==> config.mk <==
export PLATFORM = asap7
export DESIGN_NAME = relm_uart_tx_io
export DESIGN_NICKNAME = d
export VERILOG_FILES = /design/src/rtl/relm_uart_pkg.sv /design/src/rtl/relm_uart_tx_shifter.sv /design/src/rtl/relm_uart_tx_io.sv
export SDC_FILE = /design/constraint.sdc
export NUM_CORES = 1
export LEC_CHECK = 0
export BUFFER_PORTS_ARGS = -buffer_cell BUFx4_ASAP7_75t_R
export CAP_MARGIN = 0
export CORE_MARGIN = 0.75
export CORE_UTILIZATION = 38
export CORNER = WC
export DETAILED_ROUTE_END_ITERATION = 10
export GPL_ROUTABILITY_DRIVEN = 0
export SYNTH_ARGS = -nofsm -noshare
export SYNTH_HDL_FRONTEND = slang
export SYNTH_SLANG_ARGS = --single-unit
==> constraint.sdc <==
# times in ps, capacitances in fF
create_clock -name clk -period 830 [get_ports clk]
set_clock_uncertainty 10 [all_clocks]
set_input_delay 0 -clock clk [delete_from_list [all_inputs] [get_ports clk]]
set_output_delay 0 -clock clk [all_outputs]
set_load 2 [all_outputs]
==> src/rtl/relm_uart_pkg.sv <==
// rtl/relm_uart_pkg.sv - shared encodings and frame constants for the ReLM UART transmitter
package relm_uart_pkg;

  typedef enum logic [1:0] {
    ST_IDLE  = 2'd0,
    ST_START = 2'd1,
    ST_DATA  = 2'd2,
    ST_STOP  = 2'd3
  } tx_state_e;

  localparam int   FRAME_BITS = 10;
  localparam int   DATA_BITS  = FRAME_BITS - 2;
  localparam logic STOP_LEVEL = 1'b1;

endpackage

==> src/rtl/relm_uart_tx_shifter.sv <==
// rtl/relm_uart_tx_shifter.sv - 8N1 bit timer, frame FSM and shift register
module relm_uart_tx_shifter
  import relm_uart_pkg::*;
#(
  parameter int CLKDIV = 868,
  localparam int WCD   = $clog2(CLKDIV)
) (
  input  logic       clk,
  input  logic       rst_n,
  input  logic       ld_req,
  input  logic [7:0] ld_data,
  output logic       ld_ack,
  output logic       txd,
  output logic       active
);

  localparam logic [WCD-1:0] TMAX = WCD'(CLKDIV - 1);

  tx_state_e      state_q, state_d;
  logic [WCD-1:0] timer_q, timer_d;
  logic [2:0]     bit_q, bit_d;
  logic [7:0]     sh_q, sh_d;
  logic           txd_q, txd_d;
  logic           tick;

  assign tick   = (timer_q == TMAX);
  assign txd    = txd_q;
  assign active = (state_q != ST_IDLE);

  always_ff @(posedge clk or negedge rst_n) begin
    if (!rst_n) begin
      state_q <= ST_IDLE;
      timer_q <= '0;
      bit_q   <= '0;
      sh_q    <= '0;
      txd_q   <= STOP_LEVEL;
    end else begin
      state_q <= state_d;
      timer_q <= timer_d;
      bit_q   <= bit_d;
      sh_q    <= sh_d;
      txd_q   <= txd_d;
    end
  end

  always_comb begin
    state_d = state_q;
    timer_d = timer_q;
    bit_d   = bit_q;
    sh_d    = sh_q;
    ld_ack  = 1'b0;
    txd_d   = STOP_LEVEL;
    // Timer only ever wraps on a bit boundary, so frames stay exactly FRAME_BITS*CLKDIV long.
    if (state_q != ST_IDLE) timer_d = tick ? '0 : timer_q + 1'b1;
    case (state_q)
      ST_IDLE: begin
        if (ld_req) begin
          ld_ack  = 1'b1;
          sh_d    = ld_data;
          timer_d = '0;
          bit_d   = '0;
          state_d = ST_START;
        end
      end
      ST_START: if (tick) state_d = ST_DATA;
      ST_DATA: begin
        if (tick) begin
          sh_d  = sh_q >> 1;
          bit_d = bit_q + 1'b1;
          if (bit_q == 3'(DATA_BITS - 1)) state_d = ST_STOP;
        end
      end
      ST_STOP: begin
        if (tick) begin
          if (ld_req) begin
            ld_ack  = 1'b1;
            sh_d    = ld_data;
            bit_d   = '0;
            state_d = ST_START;
          end else begin
            state_d = ST_IDLE;
          end
        end
      end
      default: state_d = ST_IDLE;
    endcase
    // Line level is registered from the next state so txd never glitches.
    case (state_d)
      ST_START: txd_d = ~STOP_LEVEL;
      ST_DATA:  txd_d = sh_d[0];
      default:  txd_d = STOP_LEVEL;
    endcase
  end

endmodule

==> src/rtl/relm_uart_tx_io.sv <==
// rtl/relm_uart_tx_io.sv - buffered UART transmitter on a ReLM PUSH port with POP status
module relm_uart_tx_io
  import relm_uart_pkg::*;
#(
  parameter int WD     = 32,
  parameter int WAD    = 4,
  parameter int CLKDIV = 868
) (
  input  logic        clk,
  input  logic        rst_n,
  input  logic [WD:0] push_d,
  output logic        push_retry,
  input  logic [WD:0] pop_d,
  output logic [WD:0] pop_q,
  output logic        txd
);

  localparam int DEPTH = 2 ** WAD;

  logic [7:0]   mem_q [DEPTH];
  logic [7:0]   rd_data_q;
  logic         rd_vld_q, rd_vld_d;
  logic [WAD:0] wr_ptr_q, wr_ptr_d;
  logic [WAD:0] rd_ptr_q, rd_ptr_d;
  logic [WAD:0] count_q, count_d;
  logic         full, enq, deq, active, busy;
  logic         unused_bits;

  assign unused_bits = ^{pop_d, push_d[WD-1:8]};

  assign full       = (wr_ptr_q[WAD] != rd_ptr_q[WAD]) &&
                      (wr_ptr_q[WAD-1:0] == rd_ptr_q[WAD-1:0]);
  assign push_retry = push_d[WD] & full & ~deq;
  assign enq        = push_d[WD] & ~push_retry;

  assign wr_ptr_d = wr_ptr_q + {{WAD{1'b0}}, enq};
  assign rd_ptr_d = rd_ptr_q + {{WAD{1'b0}}, deq};

  always_comb begin
    count_d = count_q;
    if (enq && !deq)      count_d = count_q + 1'b1;
    else if (!enq && deq) count_d = count_q - 1'b1;
  end

  // Head data is only trustworthy if that entry was written before this edge.
  assign rd_vld_d = (count_q > {{WAD{1'b0}}, deq});

  always_ff @(posedge clk or negedge rst_n) begin
    if (!rst_n) begin
      wr_ptr_q <= '0;
      rd_ptr_q <= '0;
      count_q  <= '0;
      rd_vld_q <= 1'b0;
    end else begin
      wr_ptr_q <= wr_ptr_d;
      rd_ptr_q <= rd_ptr_d;
      count_q  <= count_d;
      rd_vld_q <= rd_vld_d;
    end
  end

  always_ff @(posedge clk) begin
    if (enq) mem_q[wr_ptr_q[WAD-1:0]] <= push_d[7:0];
    rd_data_q <= mem_q[rd_ptr_d[WAD-1:0]];
  end

  relm_uart_tx_shifter #(.CLKDIV(CLKDIV)) u_shifter (
    .clk     (clk),
    .rst_n   (rst_n),
    .ld_req  (rd_vld_q),
    .ld_data (rd_data_q),
    .ld_ack  (deq),
    .txd     (txd),
    .active  (active)
  );

  assign busy = active | (count_q != '0);

  always_comb begin
    pop_q          = '0;
    pop_q[WAD+1]   = busy;
    pop_q[WAD:0]   = count_q;
  end

endmodule

---- Word level (Yosys, flattened, before mapping) ----
Memories as Yosys holds them, arrays and structs flattened. A register that Yosys moved wholly into a read port is not among the register bits.
Cells that the tools add are included.
cells by class
  eq/ne operators ......................... 11
  $lt $le $gt $ge ......................... 1
  reduce and logical (&&, ||, !) cells .... 11
  bitwise operators ....................... 6
  $add $sub $neg .......................... 6
  mux-type cells .......................... 27
operators by type and width
  kind                                                                     number
  10-bit 2-to-1 mux                                                        4
  8-bit 2-to-1 mux                                                         3
  8-bit case mux with 3 select lines                                       1
  10-bit by 1-bit adder with 10-bit output, second input constant          1
  5-bit by 1-bit adder with 5-bit output                                   2
  10-bit == test, second input constant                                    1
  2-bit 2-to-1 mux                                                         5
  5-bit 2-to-1 mux                                                         2
  3-bit 2-to-1 mux                                                         3
  3-bit case mux with 3 select lines                                       1
  2-bit case mux with 4 select lines                                       1
  2-bit == test, second input constant                                     3
  5-bit by 1-bit adder with 5-bit output, second input constant            1
  5-bit by 1-bit > comparator with 1-bit output                            1
  1-bit 2-to-1 mux                                                         5
  5-bit nonzero test                                                       1
  5-bit by 1-bit subtractor with 5-bit output, second input constant       1
  2-bit by 1-bit == test with 1-bit output, second input constant          2
  4-bit == test                                                            1
  2-bit by 1-bit inequality test with 1-bit output, second input constant  2
  1-bit case mux with 2 select lines                                       2
  2-bit nonzero test                                                       2
  3-bit by 1-bit adder with 3-bit output, second input constant            1
  1-bit AND                                                                3
  9 further kinds                                                          13
storage, ports and cells
  memories ................................ 1
  bits of input ports ..................... 68
  logic and storage cells ................. 73
  register bits after elaboration ......... 40
  memory bits (writable) .................. 128
  output and inout port bits .............. 35
memory list
  memory  words  width  rd ports  clocked after memory_dff  write ports  line                   text
  mem_q   16     8      1         1                         1            relm_uart_tx_io.sv:20  logic [7:0] mem_q [DEPTH];

---- Depth between registers and ports, before layout ----
Gate-level depths: netlist of the first run.
  depth in word-level cells ............... 11
  depth in mapped cells ................... 11
  gate-level depth less buffers ........... 9

---- Modules after synthesis ----
Synthesis of the first run repeated with hierarchy kept, for this count alone.
unflattened totals
  cell total of the unflattened synthesis .. 965
  area total of the unflattened synthesis .. 132.372 sq um
modules (own cells, without submodules)
  module                area each (sq um)  times used  cells an instance  sequential area each (sq um)
  relm_uart_tx_io       111.654            1           815                45.723
  relm_uart_tx_shifter  20.718             1           150                9.098

---- Worst setup path after synthesis of the first run ----
No wires, ideal clock.
  path kind ............................... register to register
  from .................................... register u_shifter.timer_q[0]
  to ...................................... memory mem_q[15][6]
  setup time .............................. 28.3 ps
  required time ........................... 791.7 ps
  arrival time ............................ 579.8 ps
  period minus slack after synthesis ...... 618.1 ps
  stages on the path, launching flop included .. 11
  path buffers ............................ 3
  slack ................................... 211.9 ps
  path through ............................ DFFASRHQNx1 -> OR2x2 -> OR5x1 -> OA21x2 -> OA21x2 -> BUFx6f -> OR5x1 -> BUFx6f -> BUFx12f -> NAND2x2 -> OA21x2
between the ends
  word-level cells in the longest chain between the ends .. 9
RTL lines
  element                                 line                        text
  from (decl)                             relm_uart_tx_shifter.sv:20  logic [WCD-1:0] timer_q, timer_d;
  from (signal assigned)                  relm_uart_tx_shifter.sv:39  timer_q <= timer_d;
  10-bit == test                          relm_uart_tx_shifter.sv:26  assign tick = (timer_q == TMAX);
  1-bit 2-to-1 mux                        relm_uart_tx_shifter.sv:74  if (tick) begin
  1-bit case mux with 2 select lines      relm_uart_tx_shifter.sv:55  case (state_q)
  1-bit NOT                               relm_uart_tx_io.sv:33       assign push_retry = push_d[WD] & full & ~deq;
  1-bit AND                               relm_uart_tx_io.sv:33
  1-bit NOT                               relm_uart_tx_io.sv:34       assign enq = push_d[WD] & ~push_retry;
  1-bit AND                               relm_uart_tx_io.sv:34
  1-bit 2-to-1 mux                        relm_uart_tx_io.sv:63       if (enq) mem_q[wr_ptr_q[WAD-1:0]] <= push_d[7:0];
  1-bit 2-to-1 mux (not written as such)  relm_uart_tx_io.sv:63
  to (decl)                               relm_uart_tx_io.sv:20
No other way between the ends.

---- Worst setup path in the final report of the first run ----
  from .................................... register u_shifter.timer_q[1]
  to ...................................... register rd_data_q[3] (read register of mem_q)
between the ends
  word-level cells in the longest chain between the ends .. 4
RTL lines
  element                                 line                        text
  10-bit == test                          relm_uart_tx_shifter.sv:26
  1-bit 2-to-1 mux                        relm_uart_tx_shifter.sv:74
  1-bit case mux with 2 select lines      relm_uart_tx_shifter.sv:55
  5-bit by 1-bit adder with 5-bit output  relm_uart_tx_io.sv:37       assign rd_ptr_d = rd_ptr_q + {{WAD{1'b0}}, deq};
  to (decl)                               relm_uart_tx_io.sv:21       logic [7:0] rd_data_q;
No other way between the ends.
A chain may end at the register's enable or synchronous reset.

==> impl.org, run 1 <==
** Routing
- Routed length per placed instance :: 2.32 um
- Number of nets with antenna violations after routing :: 0
- Number of iterations in the first detailed-routing pass :: 4
- Drt via density :: 7.74
- Total number of vias :: 9069
- After detailed routing, the number of remaining DRC violations is 0.
- Summed over all layers, the routed wires come to 2710 um.
- Number of DRC markers in iteration 0 :: 223

** Cells and area
- In the layout the commonest cells are 170 x NAND2x1_ASAP7_75t_R, 138 x OA21x2_ASAP7_75t_R, 136 x DFFHQNx1_ASAP7_75t_R.
- Area growth from synthesis to final layout :: 3.69%
- Antenna cell count :: 0
- Leaving out fill and tap cells, the most frequent cell in the layout is NAND2x1_ASAP7_75t_R.
- Net count, final :: 1086
- Of the cells placed in the final design, the portion with a size suffix greater than 1 is 0.332.

** Floorplanning
- 103 I/O pins were placed.
- Core region area :: 369 um2
- After floorplanning, the core was divided into 71 placement rows.
- The die is 20.7 um tall.
- The die is 20.7 um wide.
- For this configuration, the core starts out at a cell density of 0.382.
- The die covers 430 um2.

** Synthesis
- Synth Instances :: 986
- Mapped cell area :: 141 um2
- Synthesis-stage register bit count :: 176
- The share of the Yosys chip area taken by registers is 0.389.
- Counting distinct cell types in the post-synthesis netlist gives 39.
- Synth warn :: 1
- Dividing the synthesized area by the synthesized cell count gives 0.143 um2.

** Worst setup path
- The number of buffers and inverters on the critical path is 1.
- Type of element capturing the critical path :: register
- Worst Path Arrival :: 838 ps
- The critical path goes through OR2x2, OR5x1, OA21x2, OAI21x1, BUFx5, AOI221x1, OA33x2, OA31x2.
- The cell family contributing the most delay on the critical path is compound AO/OA/AOI/OAI gates.
- Critical path's slowest cell :: DFFASRHQNx1_ASAP7_75t_R
- Along the worst path, the maximum fanout reaches 25.
- Required time at the endpoint of the critical path :: 936 ps
- Startpoint class of the critical path :: register
- Crit-path max cell delay :: 120 ps
- The critical path is of the register to register type.

** Clock tree
- Post-CTS Setup Bufs :: 0
- Inserted Clock Buffers :: 17
- H-tree lvl count :: 4
- Clock Path Buffers :: 2
- After clock tree synthesis, the clock-pin slew on the worst setup and hold paths is 26 ps.
- Clock tree from TritonCTS :: built
- Post-CTS Hold Buffers :: 26
- Clock latency at the later pin of the worst-skew pair :: 128 ps
- Clock root buffer :: BUFx4_ASAP7_75t_R
- Num Clock Sinks :: 176

** STA
- Worst hold margin :: 4.82 ps
- Fmax :: 1370 MHz
- The number of pins with negative max-slew slack in the final report came to 0.
- The count of endpoints failing hold in the final timing report was 0.
- Endpoints failing setup :: 0
- Worst slew margin relative to its limit :: 0.247
- Of the available clock period, the critical path in the final layout requires 0.882.
- Setup TNS Final :: 0 ps
- Setup repair after global routing left no endpoint under its margin.
- For the pin with the worst max-slew slack, the measured transition is 241 ps.
- The clock period could shrink to 732 ps.

** Global routing
- Via count of the first global-routing pass :: 7749
- M2 is the most crowded layer.
- Total congestion overflow after global routing :: 0
- For this run, global-route usage on M4 was measured as 0.0177.
- Global-route wire length before repair :: 4170 um
- Maximum number of pins on one net before global-route repair :: 49
- M3 global-route usage :: 0.138
- Total global routing track utilization :: 0.0758
- Global routing usage on M2 :: 0.203

** Min path
- In this run the worst hold path is classified as input pin to register.

** Power and ir drop
- VDD sags by at most 1.52 mV.
- Switching power of the nets :: 253 uW
- The share of total power dissipated in the clock network is 0.196.
- Net Sw Frac :: 0.294
- Internal power comes to 605 uW.
- The share of total power dissipated in sequential elements is 0.471.
- Static Leak :: 1580 nW
- PD cells :: 5890 nW/um2
- The share of total power dissipated in combinational logic is 0.333.

** Placement
- IO buf count :: 18
- Total half-perimeter wirelength after legalization and detailed placement :: 1710 um

** Status
- The run finished with clean final reports.

** Run
- Across the run, the number of max-cap violations was 0.
[synth_stat cells]
cell type | count | area [um2]
INVx2_ASAP7_75t_R | 1 | 0.0583
AO33x2_ASAP7_75t_R | 8 | 1.17
NOR2x1_ASAP7_75t_R | 10 | 0.875
AOI221x1_ASAP7_75t_R | 16 | 3.27
DFFASRHQNx1_ASAP7_75t_R | 40 | 15.2
INVx1_ASAP7_75t_R | 65 | 2.84
AO32x1_ASAP7_75t_R | 4 | 0.467
NAND2x2_ASAP7_75t_R | 1 | 0.146
XNOR2x2_ASAP7_75t_R | 8 | 1.28
AO31x2_ASAP7_75t_R | 16 | 3.73
AND5x1_ASAP7_75t_R | 3 | 0.350
OR3x1_ASAP7_75t_R | 18 | 1.57
OAI22x1_ASAP7_75t_R | 12 | 1.75
AND3x1_ASAP7_75t_R | 8 | 0.700
XOR2x2_ASAP7_75t_R | 6 | 0.962
OR4x1_ASAP7_75t_R | 5 | 0.510
AO211x2_ASAP7_75t_R | 16 | 3.73
OA33x2_ASAP7_75t_R | 8 | 1.17
TIEHIx1_ASAP7_75t_R | 1 | 0.0437
AND2x2_ASAP7_75t_R | 14 | 1.22
DFFHQNx1_ASAP7_75t_R | 136 | 39.7
BUFx3_ASAP7_75t_R | 5 | 0.437
BUFx12f_ASAP7_75t_R | 16 | 4.20
AOI21x1_ASAP7_75t_R | 9 | 1.05
OA31x2_ASAP7_75t_R | 10 | 2.19
AND4x1_ASAP7_75t_R | 53 | 5.41
AO21x1_ASAP7_75t_R | 38 | 3.32
NOR3x1_ASAP7_75t_R | 1 | 0.160
OR5x1_ASAP7_75t_R | 19 | 2.22
OA21x2_ASAP7_75t_R | 138 | 14.1
FAx1_ASAP7_75t_R | 1 | 0.204
OR2x2_ASAP7_75t_R | 9 | 0.787
TIELOx1_ASAP7_75t_R | 1 | 0.0437
NAND2x1_ASAP7_75t_R | 170 | 14.9
BUFx2_ASAP7_75t_R | 79 | 5.76
OA211x2_ASAP7_75t_R | 7 | 0.816
OAI21x1_ASAP7_75t_R | 14 | 1.63
BUFx6f_ASAP7_75t_R | 19 | 2.77
OA22x2_ASAP7_75t_R | 1 | 0.146
[layer usage]
layer | share of wire | wire, um | vias up
M1 | - | - | 3430
M2 | 0.46 | 1250 | 5200
M3 | 0.46 | 1240 | 400
M4 | 0.068 | 184 | 39
M5 | 0.013 | 34 | 0
M6 | 0 | 0 | 0
M7 | 0 | 0 | -
[through the flow]
step / total power, mW / area (um2) / instances / utilization / worst slack, ps
after CTS: 0.861 / 146 / 1166 / 0.395 / 102
final: 0.860 / 146 / 1171 / 0.396 / 98.2
after floorplan: 0.679 / 144 / 1051 / - / 212
after global placement: 0.692 / 138 / 1109 / 0.374 / 116
after global routing: 0.888 / 146 / 1171 / 0.396 / 78.7
after detailed placement: 0.692 / 138 / 1109 / 0.374 / 115
[power groups by stage]
stage | clock network (mW) | registers (mW) | logic, mW
floorplan | 0 | 0.403 | 0.276
global placement | 0 | 0.411 | 0.280
detailed placement | 0 | 0.411 | 0.282
CTS | 0.171 | 0.405 | 0.285
global route | 0.178 | 0.410 | 0.300
finish | 0.169 | 0.404 | 0.286
[cell families (layout without fill, tap and decap cells)]
kind of cell             count (synthesis)  count (layout)  synth area share
adder cells (fa/ha/maj)                  1               1           0.00145
buffers and inverters                  185             163             0.114
other                                    2              67          0.000621
AND/OR/NAND/NOR                        311             311             0.205
AO/OA/AOI/OAI                          297             297             0.274
XOR/XNOR                                14              14            0.0160
flip-flops                             176             176             0.389
[worst paths after layout]
kind                                       from                end  slack, ps  cells past startpoint
max in group asynchronous                 rst_n        wr_ptr_q[1]        677                     10
hold reg to reg                    rd_data_q[7]  u_shifter.sh_q[7]         56                      1
hold / removal                       push_d[32]         count_q[1]          5                      6
setup reg to reg           u_shifter.timer_q[1]       rd_data_q[3]         98                      8
setup / recovery           u_shifter.timer_q[1]       rd_data_q[3]         98                      8
min in group asynchronous                 rst_n      u_shifter.txd         27                      9
[worst min-delay path, cell delays in order]
cell                 delay (ps)
BUFx2_ASAP7_75t_R            19
BUFx4_ASAP7_75t_R            35
OA211x2_ASAP7_75t_R          41
AO21x1_ASAP7_75t_R           33
NAND2x1_ASAP7_75t_R          14
OA21x2_ASAP7_75t_R           23
[sequential cells by signal, indices dropped and copies added (netlist names)]
| register | flops |
|---|---|
| u_shifter.bit_q | 3 |
| count_q | 5 |
| mem_q | 128 |
| u_shifter.txd | 1 |
| u_shifter.sh_q | 8 |
| rd_ptr_q | 5 |
| u_shifter.timer_q | 10 |
| rd_data_q | 8 |
| rd_vld_q | 1 |
| wr_ptr_q | 5 |
| u_shifter.state_q | 2 |
[final cells by class]
cell class	instances	area [um2]
Inverter	66	2.90
Timing Repair Buffer	66	5.67
Fill cell	1730	223
Sequential cell	176	54.8
Clock buffer	20	4.13
Tap cell	142	4.14
Clock inverter	11	1.55
Multi-Input combinational cell	623	69.8
Tie cell	67	2.93
Power figures use the tool's default switching activity.
==> inputs of run 2 (changes only) <==
CORE_ASPECT_RATIO = 0.9   (was unset)
==> impl.org, run 2 (synthesis results as in run 1) <==
** Power and ir drop
- Static Leak :: 1610 nW (was 1580 nW)
- VDD IR-drop max :: 1.74 mV (was 1.52 mV)
- Power Total :: 872 uW (was 860 uW)
- PD cells :: 5910 nW/um2 (was 5890 nW/um2)

** Worst setup path
- Critical path cell sequence :: OR2x2, OR5x1, OA21x2, OA21x2, OR5x1, NAND2x1, OA21x2, BUFx2 (was OR2x2, OR5x1, OA21x2, OAI21x1, BUFx5, AOI221x1, OA33x2, OA31x2)
- The launching element type of the critical path was a register (unchanged).
- Required time at the endpoint of the critical path :: 930 ps (was 936 ps)
- Maximum fanout along the worst path :: 20 (was 25)
- R2r setup slk :: 100 ps (was 98 ps)
- Type of element capturing the critical path :: register (unchanged)
- Crit-path max cell delay :: 163 ps (was 120 ps)
- Most frequent cell on the critical path :: OA21x2_ASAP7_75t_R
- The critical path's slowest cell is OR5x1_ASAP7_75t_R (was DFFASRHQNx1_ASAP7_75t_R).
- Worst Path Arrival :: 830 ps (was 838 ps)
- Worst Path Class, Setup :: register to register (unchanged)

** Cells and area
- The count of antenna diodes in the layout came to 0 (unchanged).
- Commonest cells after routing, fill and taps aside: 170 x NAND2x1_ASAP7_75t_R, 138 x OA21x2_ASAP7_75t_R, 136 x DFFHQNx1_ASAP7_75t_R (unchanged).
- Net count, final :: 1098 (was 1086)
- The synthesis-to-layout area growth is 4.88% (was 3.69%).
- Commonest non-fill, non-tap cell in the layout :: NAND2x1_ASAP7_75t_R (unchanged)
- The fraction of layout cells with a size suffix above 1 was 0.341 (was 0.332).
- Final-layout fill cell count :: 1717 (was 1730)
- Summed area of non-filler cells in the final layout :: 148 um2 (was 146 um2)
- Largest register FFs :: 128 (unchanged)

** Floorplanning
- Area of the die :: 431 um2 (was 430 um2)
- Core region area :: 366 um2 (was 369 um2)
- Starting density of the core :: 0.384 (was 0.382)
- The number of placed I/O pins came to 103 (unchanged).
- The row count came to 67 (was 71).
- Die span in y :: 19.8 um (was 20.7 um)
- Die span in x :: 21.8 um (was 20.7 um)

** Global routing
- The total global routing track utilization came to 0.0783 (was 0.0758).
- Via count of the first global-routing pass :: 7864 (was 7749)
- Maximum number of pins on one net before global-route repair :: 49 (unchanged)
- Global-route wire length before repair :: 4240 um (was 4170 um)
- Total congestion overflow after global routing :: 0 (unchanged)

** Routing
- Routed length per placed instance :: 2.35 um (was 2.32 um)
- The length of the first detailed-routing pass in iterations came to 4 (unchanged).
- Drt via density :: 7.80 (was 7.74)
- Wire length reported by the detailed router :: 2760 um (was 2710 um)
- The number of violations reported at the end of detailed-routing iteration 0 was 236 (was 223).
- The number of design rule violations left after detail routing came to 0 (unchanged).
- Number of nets with antenna violations after routing :: 0 (unchanged)
- Total number of vias :: 9167 (was 9069)

** Status
- Run status :: finished, final reports clean (unchanged)

** Clock tree
- The CTS buffer count was 17 (unchanged).
- The root buffer cell was BUFx4_ASAP7_75t_R (unchanged).
- The number of hold buffers added after CTS came to 38 (was 26).
- The CTS tree is built (unchanged).
- Num Clock Sinks :: 176 (unchanged)
- The CTS clock-pin slew for the worst setup and hold paths came to 26 ps (about the same).
- Post-CTS Setup Bufs :: 0 (unchanged)
- H-tree lvl count :: 4 (unchanged)
- The maximum clock path buffer count is 2 (unchanged).
- The clock latency on the worst-skew pair is 130 ps (was 128 ps).

** STA
- The number of pins with negative max-slew slack in the final report came to 0 (unchanged).
- The minimum clock period was 730 ps (was 732 ps).
- Setup TNS Final :: 0 ps (unchanged)
- Fmax :: 1370 MHz (about the same)
- Fraction of the cycle the final worst path needs :: 0.879 (was 0.882)
- Worst-margin pin slew :: 240 ps (was 241 ps)
- Final hold violation count :: 0 (unchanged)
- The worst slew margin relative to its limit is 0.250 (was 0.247).
- Setup repair after global routing missed its margin: no (unchanged).
- Endpoints failing setup :: 0 (unchanged)

** Placement
- Placed cell area :: 138 um2 (about the same)
- The final HPWL from detailed placement came to 1750 um (was 1710 um).
- The number of buffers added on ports came to 18 (unchanged).

** Min path
- The class of the most critical hold timing path was input pin to asynchronous set/reset pin (was input pin to register).

** Run
- The count of max-cap constraint violations was 0 (unchanged).
run 2: cell types whose count changed in the layout (fill, tap and decap cells not counted), moves of 3 or more:
cell	previous run	this run
CKINVDCx5p33_ASAP7_75t_R	0	4
BUFx5_ASAP7_75t_R	4	1
BUFx3_ASAP7_75t_R	1	4
BUFx2_ASAP7_75t_R	41	51
run 2: routing by layer:
metal	part of all wire	routed length (um)	GRT usage
M2	0.45	1250	0.204
M3	0.44	1210	0.139
M4	0.086	237	0.0228
M5	0.022	61	0.0194
M6	0	0	0
M7	0	0	0
run 2: cell type report:
type | count | area (um2) | share of cell area
Multi-Input combinational cell | 623 | 69.8 | 0.473
Sequential cell | 176 | 54.8 | 0.371
Timing Repair Buffer | 78 | 6.60 | 0.0447
Clock buffer | 23 | 4.65 | 0.0315
Tap cell | 134 | 3.91 | 0.0265
Tie cell | 67 | 2.93 | 0.0198
Inverter | 66 | 2.90 | 0.0197
Clock inverter | 9 | 2.00 | 0.0135
run 2: stage by stage:
step           hold slack [ps]   util  setup WS, ps  instances
6_report                  2.77  0.403           100       1176
5_1_grt                  0.579  0.403          77.3       1176
4_1_cts                  0.264  0.403           110       1174
3_5_place_dp              30.2  0.377           135       1104
3_3_place_gp              31.4  0.377           131       1104
2_1_floorplan            -52.8      -           212       1051
run 2: power breakdown:
part	switching (mW)	internal, mW
Sequential	0.0632	0.342
Combinational	0.111	0.178
Clock	0.0795	0.0970
run 2: worst paths after layout:
kind / start / to / depth (start not counted)
setup / recovery: u_shifter.timer_q[0] / mem_q[0][1] / 8
min in group clk: push_d[7] / mem_q[6][7] / 5
hold / removal: rst_n / u_shifter.sh_q[1] / 7
setup reg to reg: u_shifter.timer_q[0] / mem_q[0][1] / 8
hold reg to reg: rd_data_q[7] / u_shifter.sh_q[7] / 1
max in group asynchronous: rst_n / u_shifter.txd / 7
run 2: worst max-delay path, delay by kind of cell, from the launching register on:
family	cells	cell delay (ps)
compound gates	3	172
flops	1	127
buf+inv	1	27
simple gates	4	358
